$ cat src/rtl/otter_mem_arbiter.sv
`default_nettype none
// ============================================================================
// Module   : otter_mem_arbiter
// Brief    : Fixed-priority arbiter (debug > data > fetch, with fetch
//            anti-starvation) onto one synchronous single-port memory,
//            plus a halt/drain handshake for the CPU-side ports.
// Revision : 1.0  initial release
// ============================================================================
module otter_mem_arbiter #(
  parameter int ADDR_W     = 14,
  parameter int MEM_WORDS  = 16384,
  parameter int STARVE_MAX = 4
) (
  input  logic              CLK,
  input  logic              RST_N,

  input  logic              dbg_req,
  input  logic              dat_req,
  input  logic              fet_req,
  input  logic              dbg_we,
  input  logic              dat_we,
  input  logic [ADDR_W-1:0] dbg_addr,
  input  logic [ADDR_W-1:0] dat_addr,
  input  logic [ADDR_W-1:0] fet_addr,
  input  logic [31:0]       dbg_wdata,
  input  logic [31:0]       dat_wdata,
  input  logic [3:0]        dbg_be,
  input  logic [3:0]        dat_be,

  output logic              dbg_gnt,
  output logic              dat_gnt,
  output logic              fet_gnt,
  output logic              dbg_rvalid,
  output logic              dat_rvalid,
  output logic              fet_rvalid,
  output logic [31:0]       rdata,
  output logic              err,

  input  logic              halt_req,
  output logic              halt_ack,

  output logic              mem_en,
  output logic [3:0]        mem_we,
  output logic [ADDR_W-1:0] mem_addr,
  output logic [31:0]       mem_wdata,
  input  logic [31:0]       mem_rdata
);

  typedef enum logic [1:0] {
    ST_RUN    = 2'd0,
    ST_DRAIN  = 2'd1,
    ST_HALTED = 2'd2
  } state_t;

  localparam logic [2:0]      c_starve_max = 3'(STARVE_MAX);
  localparam logic [ADDR_W:0] c_mem_words  = (ADDR_W+1)'(MEM_WORDS);

  state_t            r_state;
  state_t            w_state_nxt;
  logic [2:0]        r_starve;
  logic [2:0]        w_starve_nxt;
  logic              r_rv_dbg;
  logic              r_rv_dat;
  logic              r_rv_fet;
  logic              r_rv_mem;

  logic              w_cpu_ok;
  logic              w_fet_first;
  logic              w_sel_dbg;
  logic              w_sel_dat;
  logic              w_sel_fet;
  logic              w_any;
  logic              w_we;
  logic              w_rd;
  logic              w_oor;
  logic [ADDR_W-1:0] w_addr;
  logic [31:0]       w_wdata;
  logic [3:0]        w_be;

  // Grants are held off while reset is asserted so the outputs read as idle.
  always_comb begin
    w_sel_dbg   = 1'b0;
    w_sel_dat   = 1'b0;
    w_sel_fet   = 1'b0;
    w_cpu_ok    = (r_state == ST_RUN);
    w_fet_first = (r_starve == c_starve_max);
    if (RST_N) begin
      if (dbg_req) begin
        w_sel_dbg = 1'b1;
      end else if (w_cpu_ok) begin
        if (fet_req && (w_fet_first || !dat_req)) begin
          w_sel_fet = 1'b1;
        end else if (dat_req) begin
          w_sel_dat = 1'b1;
        end
      end
    end
  end

  always_comb begin
    w_we    = 1'b0;
    w_addr  = '0;
    w_wdata = '0;
    w_be    = 4'b0000;
    if (w_sel_dbg) begin
      w_we    = dbg_we;
      w_addr  = dbg_addr;
      w_wdata = dbg_wdata;
      w_be    = dbg_be;
    end else if (w_sel_dat) begin
      w_we    = dat_we;
      w_addr  = dat_addr;
      w_wdata = dat_wdata;
      w_be    = dat_be;
    end else if (w_sel_fet) begin
      w_addr  = fet_addr;
    end
  end

  assign w_any = w_sel_dbg | w_sel_dat | w_sel_fet;
  assign w_rd  = w_any && !w_we;
  assign w_oor = w_any && ({1'b0, w_addr} >= c_mem_words);

  // Out-of-range accesses are acknowledged but never reach the memory.
  assign mem_en    = w_any && !w_oor;
  assign mem_we    = (mem_en && w_we) ? w_be : 4'b0000;
  assign mem_addr  = w_addr;
  assign mem_wdata = w_we ? w_wdata : 32'd0;
  assign err       = w_oor;

  assign dbg_gnt    = w_sel_dbg;
  assign dat_gnt    = w_sel_dat;
  assign fet_gnt    = w_sel_fet;
  assign dbg_rvalid = r_rv_dbg;
  assign dat_rvalid = r_rv_dat;
  assign fet_rvalid = r_rv_fet;
  assign rdata      = r_rv_mem ? mem_rdata : 32'd0;
  assign halt_ack   = (r_state == ST_HALTED);

  always_comb begin
    w_state_nxt  = r_state;
    w_starve_nxt = r_starve;
    case (r_state)
      ST_RUN: begin
        if (halt_req) begin
          w_state_nxt = ST_DRAIN;
        end
        w_starve_nxt = (fet_req && !w_sel_fet) ? (r_starve + 3'd1) : 3'd0;
      end
      ST_DRAIN: begin
        // A CPU read granted in the last RUN cycle returns its data here.
        if (!halt_req) begin
          w_state_nxt = ST_RUN;
        end else if (!(r_rv_dat || r_rv_fet)) begin
          w_state_nxt = ST_HALTED;
        end
      end
      ST_HALTED: begin
        if (!halt_req) begin
          w_state_nxt = ST_RUN;
        end
      end
      default: begin
        w_state_nxt = ST_RUN;
      end
    endcase
  end

  always_ff @(posedge CLK or negedge RST_N) begin
    if (!RST_N) begin
      r_state  <= ST_RUN;
      r_starve <= 3'd0;
      r_rv_dbg <= 1'b0;
      r_rv_dat <= 1'b0;
      r_rv_fet <= 1'b0;
      r_rv_mem <= 1'b0;
    end else begin
      r_state  <= w_state_nxt;
      r_starve <= w_starve_nxt;
      r_rv_dbg <= w_sel_dbg && !w_we;
      r_rv_dat <= w_sel_dat && !w_we;
      r_rv_fet <= w_sel_fet;
      r_rv_mem <= w_rd && !w_oor;
    end
  end

endmodule
`default_nettype wire

$ cat config.mk
export PLATFORM = asap7
export DESIGN_NAME = otter_mem_arbiter
export DESIGN_NICKNAME = d
export VERILOG_FILES = /design/src/rtl/otter_mem_arbiter.sv
export SDC_FILE = /design/constraint.sdc
export NUM_CORES = 1
export LEC_CHECK = 0
export BUFFER_PORTS_ARGS = -buffer_cell BUFx2_ASAP7_75t_R
export CAP_MARGIN = 20
export CORE_MARGIN = 1
export CORE_UTILIZATION = 43
export CORNER = TC
export DETAILED_ROUTE_END_ITERATION = 10
export PLACE_DENSITY = 0.93
export RECOVER_POWER = 25
export REMOVE_ABC_BUFFERS = 1
export SYNTH_ARGS = -nofsm -noshare
export SYNTH_HDL_FRONTEND = slang
export SYNTH_SLANG_ARGS = --single-unit
$ cat constraint.sdc
# times in ps, capacitances in fF
create_clock -name CLK -period 590 [get_ports CLK]
set_clock_uncertainty 5 [all_clocks]
set_input_delay 88.5 -clock CLK [delete_from_list [all_inputs] [get_ports CLK]]
set_output_delay 88.5 -clock CLK [all_outputs]
set_load 10 [all_outputs]
==> results.ini, run 1 <==
[run_status]
run_status=complete, no violations

[cts]
ctsHoldBuffers=0
clock_sinks=9
clock_latency_ps=39
cts_tree=done
cts.path.max_buffers=2
post_cts_resized=0
cts_setup_buffers=0
cts_buffers=3
path_clk_slew_ps=19
cts_max_level=1
cts_root_buf=BUFx2

[floorplanning]
core_area_um2=71.86
dieArea_um2=113.5
die_w_um=10.65
io-pin-count=245
rows=31
initial_core_util=0.4480
die_height_um=10.65

[drt]
wl_m3_um=490
m2Wirelength_um=348
drtIter0Drc=66
detail_route.vias_per_cell=6.496
drc=0
wl_um=1162
wl_per_cell_um=1.877
antenna_left=0
num_vias=4021
wl_m4_um=193
dr.pass1.iters=4

[power]
p_leak_nw=45.20
powerDensity_nw_per_um2=3182
vdd_drop_max_mv=0.7573

[place]
place.gp.congestion=0.6220
placed_area_um2=49.63
io_buffer_count=243
dpl.hpwl_um=961.3

[sta]
relSlewSlack=0.2173
finalCriticalPeriod_ps=517.7
hold_violations=0
fmax_ghz=1.932
rsz0062_at_grt=no
setup_violations=0
worst_pin_slew_ps=250.5
slew_viol_final=0
finalCritPeriodShare=0.8774
fin_hold_ws_ps=41.14

[yosys]
synth_top_cell_area_share=0.1341
seq_area_frac_synth=0.1060
syn-cell-area_um2=32.19
synthCells=331
synthDistinctLibCells=25
synth_area_leaders=OR5x1 (13%), OA21x2 (12%), DFFASRHQNx1 (11%), NAND2x1 (11%), AND2x2 (10%)
avgSynthCellArea_um2=0.09726
yosys.area.top_type=OR5x1
ys_ff_latch=9
ys_warn_count=1

[global_route]
grt-ovfl-total=0
grt.total_usage=0.1194
grt_pass1_vias=3903
grt_pass1_wl_um=1798
grt_max_degree=54

[setup_path]
required_ps=497
critPathKind=in -> out
start_kind=input pin
critPathCaptureType=primary output
cp.arrival_ps=424
cp_max_fo=53

[run]
max-cap-violations=0

[finish]
final_area_um2=49.88
area_delta_synth_final_pct=54.93
final_nets=712
final_layout_size_suffix_gt1_frac=0.6158
diodes=0

[worst_hold_path]
hold_path.class=in -> async

cells in the final DEF, fill, tap and decap left out:
cell type      n
NOR2x2        10
AND3x1         4
BUFx2        249
BUFx3          5
OA21x2        38
TIEHIx1        9
OR4x1          1
TIELOx1        1
AO22x1         2
AO32x1        15
INVx1         49
AO222x2        1
OR3x1          2
AO21x1        16
OR2x2          1
NOR2x1        28
NAND2x1       39
AND2x2        38
DFFASRHQNx1    9
OR5x1         37
BUFx6f         1
AND4x1         2
layer usage:
| metal | vias to the layer above | GRT usage | part of all wire |
|---|---|---|---|
| M1 | 1576 | - | - |
| M2 | 1911 | 0.2399 | 0.30 |
| M3 | 409 | 0.2158 | 0.42 |
| M4 | 125 | 0.06275 | 0.17 |
| M5 | 0 | 0.07127 | 0.11 |
| M6 | 0 | 0 | 0 |
| M7 | - | 0 | 0 |
cell type report:
class | count | area [um2]
Tie cell | 10 | 0.4374
Fill cell | 436 | 21.99
Timing Repair Buffer | 251 | 18.44
Multi-Input combinational cell | 234 | 23.34
Inverter | 49 | 2.143
Tap cell | 62 | 1.808
Clock buffer | 4 | 0.2916
Sequential cell | 9 | 3.412
through the flow:
stage	instances	worst slack (ps)	setup TNS (ps)	power (mW)	utilization
detailed placement	615	97.80	0	0.1453	0.6906
global placement	615	108.1	0	0.1435	0.6906
finish	619	72.32	0	0.1587	0.6941
global route	619	64.92	0	0.1640	0.6941
floorplan	302	-77.69	-3333	0.1073	-
CTS	619	98.98	0	0.1582	0.6947
critical path: stages:
cell and delay, ps:
BUFx2 43, AND2x2 37, BUFx2 114, AO32x1 59, AO21x1 19, BUFx2 38
cells by family after synthesis:
logic type,count (synthesis),share of synthesized area
buf+inv,86,0.1662
flops,9,0.1060
simple gates,162,0.4932
compound gates,72,0.2319
other cells,2,0.002717
registers in the layout (all words and copies together) (netlist names):
name	flops
r_starve	3
dat_rvalid	1
r_state	2
fet_rvalid	1
dbg_rvalid	1
r_rv_mem	1
final timing paths:
path | startpoint | depth (start not counted) | end | slack, ps
max reg2reg | r_starve[0] | 5 | dat_rvalid | 270
min reg2reg | r_starve[2] | 2 | r_starve[2] | 77
max | dbg_req | 6 | mem_addr[1] | 72
min in group CLK | halt_req | 2 | r_state[1] | 62
min | RST_N | 1 | dat_rvalid | 41
max in group asynchronous | RST_N | 1 | r_rv_mem | 522
cell usage after synthesis, drive strengths merged:
| cell | instances |
|---|---|
| AO32 | 15 |
| DFFASRHQN | 9 |
| INV | 49 |
| OR3 | 2 |
| NOR2 | 38 |
| AND2 | 38 |
| TIEHI | 1 |
| OA21 | 38 |
| AO222 | 1 |
| TIELO | 1 |
| OR4 | 1 |
| AND3 | 4 |
| NAND2 | 39 |
| BUF | 37 |
| AO21 | 16 |
| AND4 | 2 |
| OR2 | 1 |
| OR5 | 37 |
| AO22 | 2 |
report_power, final:
group	switching, mW	total (mW)	internal, mW
clock network	0.00629	0.0131	0.00684
logic	0.0768	0.123	0.0462
registers	0.00382	0.0226	0.0188
Note: power is estimated with default switching activity, not from simulation.
==> run 2, diff against run 1 <==
--- a/config.mk
+++ b/config.mk
@@ -7,10 +7,12 @@
 export LEC_CHECK = 0
 export BUFFER_PORTS_ARGS = -buffer_cell BUFx2_ASAP7_75t_R
 export CAP_MARGIN = 20
+export CORE_ASPECT_RATIO = 0.9
 export CORE_MARGIN = 1
 export CORE_UTILIZATION = 43
 export CORNER = TC
 export DETAILED_ROUTE_END_ITERATION = 10
+export MAX_ROUTING_LAYER = M5
 export PLACE_DENSITY = 0.93
 export RECOVER_POWER = 25
 export REMOVE_ABC_BUFFERS = 1
==> run 2 against run 1 <==
  * First-iteration DRC count rose by 73%
  * Non-clock buffer count fell by 2
  * Die area barely moved
  * Core utilization fell by 1.8 points
  * Sequential power barely moved
  * Total power fell by 0.26%
  * Critical path type unchanged
  * Largest power group unchanged
==> results.ini, run 2 (synthesized netlist as in run 1, its figures left out) <==
[run_status]
run_status=complete, no violations  ; unchanged

[sta]
finalCritPeriodShare=0.9303  ; was 0.8774
relSlewSlack=0.1957  ; was 0.2173
setup_violations=0  ; unchanged
fmax_ghz=1.822  ; was 1.932 GHz
slew_viol_final=0  ; unchanged
worst_pin_slew_ps=257.4  ; was 250.5 ps
finalWorstSetupSlack_ps=41.11  ; was 72.32 ps
hold_violations=0  ; unchanged
finalCriticalPeriod_ps=548.9  ; was 517.7 ps
rsz0062_at_grt=no  ; unchanged

[power]
powerDensity_nw_per_um2=3187  ; was 3182 nW/um2
vdd_drop_max_mv=1.232  ; was 0.7573 mV
finalPower_mw=0.1583  ; was 0.1587 mW
p_leak_nw=45.06  ; was 45.20 nW

[drt]
drtIter0Drc=114  ; was 66
drc=0  ; unchanged
m2Wirelength_um=371  ; was 348 um
wl_um=1126  ; was 1162 um
num_vias=3967  ; was 4,021
dr.pass1.iters=4  ; unchanged
wl_m4_um=201  ; was 193 um
detail_route.vias_per_cell=6.450  ; was 6.496
antenna_left=0  ; unchanged
wl_per_cell_um=1.831  ; was 1.877 um
wl_m3_um=447  ; was 490 um

[finish]
final_layout_size_suffix_gt1_frac=0.6162  ; was 0.6158
reg_top3=r_starve (3), r_state (2)  ; unchanged
final_area_um2=49.67  ; was 49.88 um2
area_delta_synth_final_pct=54.30  ; was 54.93%
largest_register=r_starve  ; unchanged
final_cells=615  ; was 619
diodes=0  ; unchanged
final_cell_mix=BUFx2 (248), INVx1 (48), NAND2x1 (39)  ; was BUFx2 (249), INVx1 (49), NAND2x1 (39)
final_common_cell=BUFx2  ; unchanged
final_nets=710  ; was 712
largest_reg_flops=3  ; unchanged

[cts]
ctsHoldBuffers=0  ; unchanged
cts_max_level=1  ; unchanged
post_cts_resized=0  ; unchanged
path_clk_slew_ps=18  ; was 19 ps
cts_tree=done  ; unchanged
cts_setup_buffers=0  ; unchanged
cts_root_buf=BUFx2  ; unchanged
clock_sinks=9  ; unchanged
clock_latency_ps=39  ; about the same
cts.path.max_buffers=2  ; unchanged
cts_buffers=3  ; unchanged

[setup_path]
required_ps=497  ; about the same
critPathCaptureType=primary output  ; unchanged
critPathKind=in -> out  ; unchanged
start_kind=input pin  ; unchanged
crit_slowest_cell=NOR2x1  ; was BUFx2
cp.arrival_ps=455  ; was 424 ps
path_cells=BUFx2, INVx1, AO32x1, BUFx3, NOR2x1, AO222x2, BUFx2  ; was BUFx2, AND2x2, BUFx2, AO32x1, AO21x1, BUFx2
cpMostUsedCell=BUFx2  ; unchanged
cp_max_fo=51  ; was 53
max_stage_delay_ps=85  ; was 114 ps

[place]
io_buffer_count=243  ; unchanged
post-place-ws_ps=52.58  ; was 97.80 ps
dp_cells=611  ; was 615
placed_area_um2=49.40  ; was 49.63 um2
place.gp.congestion=0.6461  ; was 0.6220
dpl.hpwl_um=930.7  ; was 961.3 um

[global_route]
grt.total_usage=0.1497  ; was 0.1194
grt_pass1_wl_um=1736  ; was 1798 um
grt-ovfl-total=0  ; unchanged
grt_max_degree=54  ; unchanged
grt_pass1_vias=3941  ; was 3,903

[floorplanning]
io-pin-count=245  ; unchanged
die_w_um=11.12  ; was 10.65 um
rows=30  ; was 31
die_height_um=10.21  ; was 10.65 um
dieArea_um2=113.5  ; about the same
initial_core_util=0.4381  ; was 0.4480
core_area_um2=73.48  ; was 71.86 um2

[run]
max-cap-violations=0  ; unchanged

[worst_hold_path]
hold_path.class=in -> async  ; unchanged

-- run 2: worst paths after layout --
check / start / to / slack (ps) / cells past startpoint
setup / recovery: dat_req / mem_addr[4] / 41 / 7
hold / removal: RST_N / r_state[0] / 43 / 1
setup reg to reg: r_starve[0] / dat_rvalid / 255 / 5
hold reg to reg: r_starve[2] / r_starve[2] / 77 / 2
max in group asynchronous: RST_N / r_starve[1] / 522 / 1
min in group CLK: halt_req / r_state[1] / 63 / 2
-- run 2: layer usage --
metal / vias up / global-route usage / share of wire
M1: 1572 / - / -
M2: 1885 / 0.2386 / 0.33
M3: 402 / 0.2093 / 0.40
M4: 108 / 0.06183 / 0.18
M5: 0 / 0.05759 / 0.093
M6: 0 / - / 0
M7: - / - / 0
-- run 2: stage by stage --
stage / hold WS (ps) / TNS (ps) / util
after detailed placement: 76.42 / 0 / 0.6722
after global placement: 74.93 / 0 / 0.6722
after global routing: 41.24 / 0 / 0.6760
final: 42.72 / 0 / 0.6760
after floorplan: 62.34 / -3333 / -
after CTS: 43.47 / 0 / 0.6762
-- run 2: power by group --
group | internal (mW) | leakage [nW] | switching (mW)
clock | 0.00685 | 0.273 | 0.00625
combinational | 0.0458 | 43.4 | 0.0767
sequential | 0.0188 | 1.41 | 0.00389
-- run 2: final cells by class --
cell class / count / area [um2]
flip-flops and latches: 9 / 3.412
fillers: 430 / 23.81
repair buffers: 249 / 18.28
tie cells: 10 / 0.4374
inverters: 49 / 2.158
clock buffers: 4 / 0.2916
multi-input cells: 234 / 23.34
well taps: 60 / 1.750
-- run 2: worst max-delay path, delay by kind of cell --
| kind | cells | cell delay, ps |
|---|---|---|
| buffers and inverters | 4 | 157 |
| AOI/OAI and AO/OA | 2 | 103 |
| and+or+nand+nor | 1 | 85 |
==> run 3, diff against run 2 <==
==> constraint.sdc (replaced) <==
# times in ps, capacitances in fF
create_clock -name CLK -period 590 [get_ports CLK]
set_clock_uncertainty 5 [all_clocks]
set_input_delay 59 -clock CLK [delete_from_list [all_inputs] [get_ports CLK]]
set_output_delay 59 -clock CLK [all_outputs]
set_load 10 [all_outputs]
==> run 3 against run 2 <==
  * Fmax grew 7.2%
  * Non-clock buffer count unchanged
  * Design area unchanged
  * Clock power about the same
  * Cell count stayed put
  * Flip-flop and latch count unchanged
  * Count of clock-buffer cells in the layout did not move
  * First-iteration DRC count increased by 2.6%
  * Via count fell by 1.3%
  * Critical path type unchanged
==> results.ini, run 3 (synthesized netlist as in run 1, its figures left out) <==
[drt]
detail_route.vias_per_cell=6.369  ; was 6.450
drc=0  ; unchanged
antenna_left=0  ; unchanged
wl_um=1113  ; was 1126 um
m2Wirelength_um=365  ; was 371 um
dr.pass1.iters=4  ; unchanged
num_vias=3917  ; was 3,967
wl_m3_um=436  ; was 447 um
drtIter0Drc=117  ; was 114
wl_m4_um=195  ; was 201 um
wl_per_cell_um=1.810  ; was 1.831 um

[power]
internal_power_mw=0.07118  ; was 0.07142 mW
clockPowerShare=0.084  ; was 0.083
netSwitchingFraction=0.5487  ; was 0.5486
p_seq_frac=0.143  ; about the same
switching_power_mw=0.08661  ; was 0.08683 mW
combinationalPowerShare=0.773  ; was 0.774
powerDensity_nw_per_um2=3178  ; was 3187 nW/um2
vdd_drop_max_mv=1.222  ; was 1.232 mV
finalPower_mw=0.1578  ; was 0.1583 mW
p_leak_nw=45.07  ; was 45.06 nW

[finish]
final_common_cell=BUFx2  ; unchanged
diodes=0  ; unchanged
final_cell_mix=BUFx2 (248), INVx1 (48), NAND2x1 (39)  ; unchanged
area_delta_synth_final_pct=54.30  ; unchanged
final_nets=710  ; unchanged
final_layout_size_suffix_gt1_frac=0.6162  ; unchanged
largest_reg_flops=3  ; unchanged
largest_register=r_starve  ; unchanged
utilization=0.6760  ; unchanged
final_cells=615  ; unchanged
reg_top3=r_starve (3), r_state (2)  ; unchanged

[floorplanning]
core_area_um2=73.48  ; unchanged
io-pin-count=245  ; unchanged
dieArea_um2=113.5  ; unchanged
die_w_um=11.12  ; unchanged
rows=30  ; unchanged
die_height_um=10.21  ; unchanged
initial_core_util=0.4381  ; unchanged

[place]
io_buffer_count=243  ; unchanged
place.gp.congestion=0.6457  ; was 0.6461
dpl.hpwl_um=921.9  ; was 930.7 um
dp_cells=611  ; unchanged

[setup_path]
reg2regPathDepth=5  ; unchanged
cp.arrival_ps=448  ; was 455 ps
start_kind=input pin  ; unchanged
critPathKind=in -> out  ; unchanged
critPathCaptureType=primary output  ; unchanged
r2r-end=dat_rvalid  ; unchanged
worstSetupEndpoint=mem_addr[4]  ; unchanged
required_ps=526  ; was 497 ps
cp_max_fo=51  ; unchanged
startpoint=dat_req  ; unchanged
r2r-start=r_starve[0]  ; unchanged
ff2ff_setup_slack_ps=243  ; was 255 ps

[cts]
cts.path.max_buffers=2  ; unchanged
cts_root_buf=BUFx2  ; unchanged
clock_sinks=9  ; unchanged
cts_setup_buffers=0  ; unchanged
path_clk_slew_ps=19  ; was 18 ps
cts_max_level=1  ; unchanged
ctsHoldBuffers=0  ; unchanged
cts_buffers=3  ; unchanged
post_cts_resized=0  ; unchanged
clock_latency_ps=39  ; about the same
cts_tree=done  ; unchanged

[sta]
hold_violations=0  ; unchanged
finalCriticalPeriod_ps=512.2  ; was 548.9 ps
slew_viol_final=0  ; unchanged
worst_pin_slew_ps=172.0  ; was 257.4 ps
setup_violations=0  ; unchanged
rsz0062_at_grt=no  ; unchanged
fmax_ghz=1.952  ; was 1.822 GHz
finalCritPeriodShare=0.8682  ; was 0.9303
setup_tns_ps=0  ; unchanged
relSlewSlack=0.4626  ; was 0.1957
fin_hold_ws_ps=10.92  ; was 42.72 ps

[global_route]
grt.total_usage=0.1492  ; was 0.1497
grt-ovfl-total=0  ; unchanged
grt_pass1_vias=3910  ; was 3,941
grt_max_degree=54  ; unchanged
grt_pass1_wl_um=1706  ; was 1736 um

[run_status]
run_status=complete, no violations  ; unchanged

[worst_hold_path]
hold_path.class=in -> async  ; unchanged

[run]
max-cap-violations=0  ; unchanged

==> run 3: cell counts in the layout (fill, tap and decap cells not counted) <==
No cell type changed its count.
==> run 3: how the worst min path moves through the flow <==
| stage | startpoint | endpoint | slack [ps] |
|---|---|---|---|
| final | RST_N | dbg_rvalid | 11 |
| after global routing | RST_N | dbg_rvalid | 10 |
| after CTS | RST_N | dbg_rvalid | 11 |
| after detailed placement | RST_N | r_state[1] | 58 |
| after global placement | RST_N | r_state[0] | 57 |
| after floorplan | RST_N | dat_rvalid | 33 |
==> run 3: per-stage QoR <==
step | area (um2) | setup slack (ps)
after floorplan | 29.35 | -18.69
after global placement | 49.40 | 102.5
after detailed placement | 49.40 | 100.8
after CTS | 49.69 | 101.5
after global routing | 49.67 | 68.00
final | 49.67 | 77.78
==> run 3: cell type report <==
| class | instances | area, um2 |
|---|---|---|
| Clock buffer | 4 | 0.2916 |
| Sequential cell | 9 | 3.412 |
| Inverter | 49 | 2.158 |
| Fill cell | 414 | 23.81 |
| Tap cell | 60 | 1.750 |
| Timing Repair Buffer | 249 | 18.28 |
| Multi-Input combinational cell | 234 | 23.34 |
| Tie cell | 10 | 0.4374 |
==> run 3: worst max-delay path, stage by stage <==
cell	delay, ps
BUFx2	17
INVx1	59
AO32x1	45
BUFx3	51
NOR2x1	87
AO222x2	60
BUFx2	37
==> run 3: power groups by stage <==
stage               clock network, mW  registers [mW]  logic, mW
floorplan                           0          0.0222     0.0850
global placement                    0          0.0227      0.120
detailed placement                  0          0.0229      0.122
CTS                            0.0134          0.0226      0.122
global route                   0.0140          0.0229      0.126
finish                         0.0132          0.0226      0.122
==> run 3: metal layers <==
metal  track usage  vias up  share of wire
M7               -        -              0
M6               -        0              0
M5         0.06445        0           0.10
M4         0.05935      104           0.18
M3          0.2065      407           0.39
M2          0.2361     1834           0.33
M1               -     1572              -
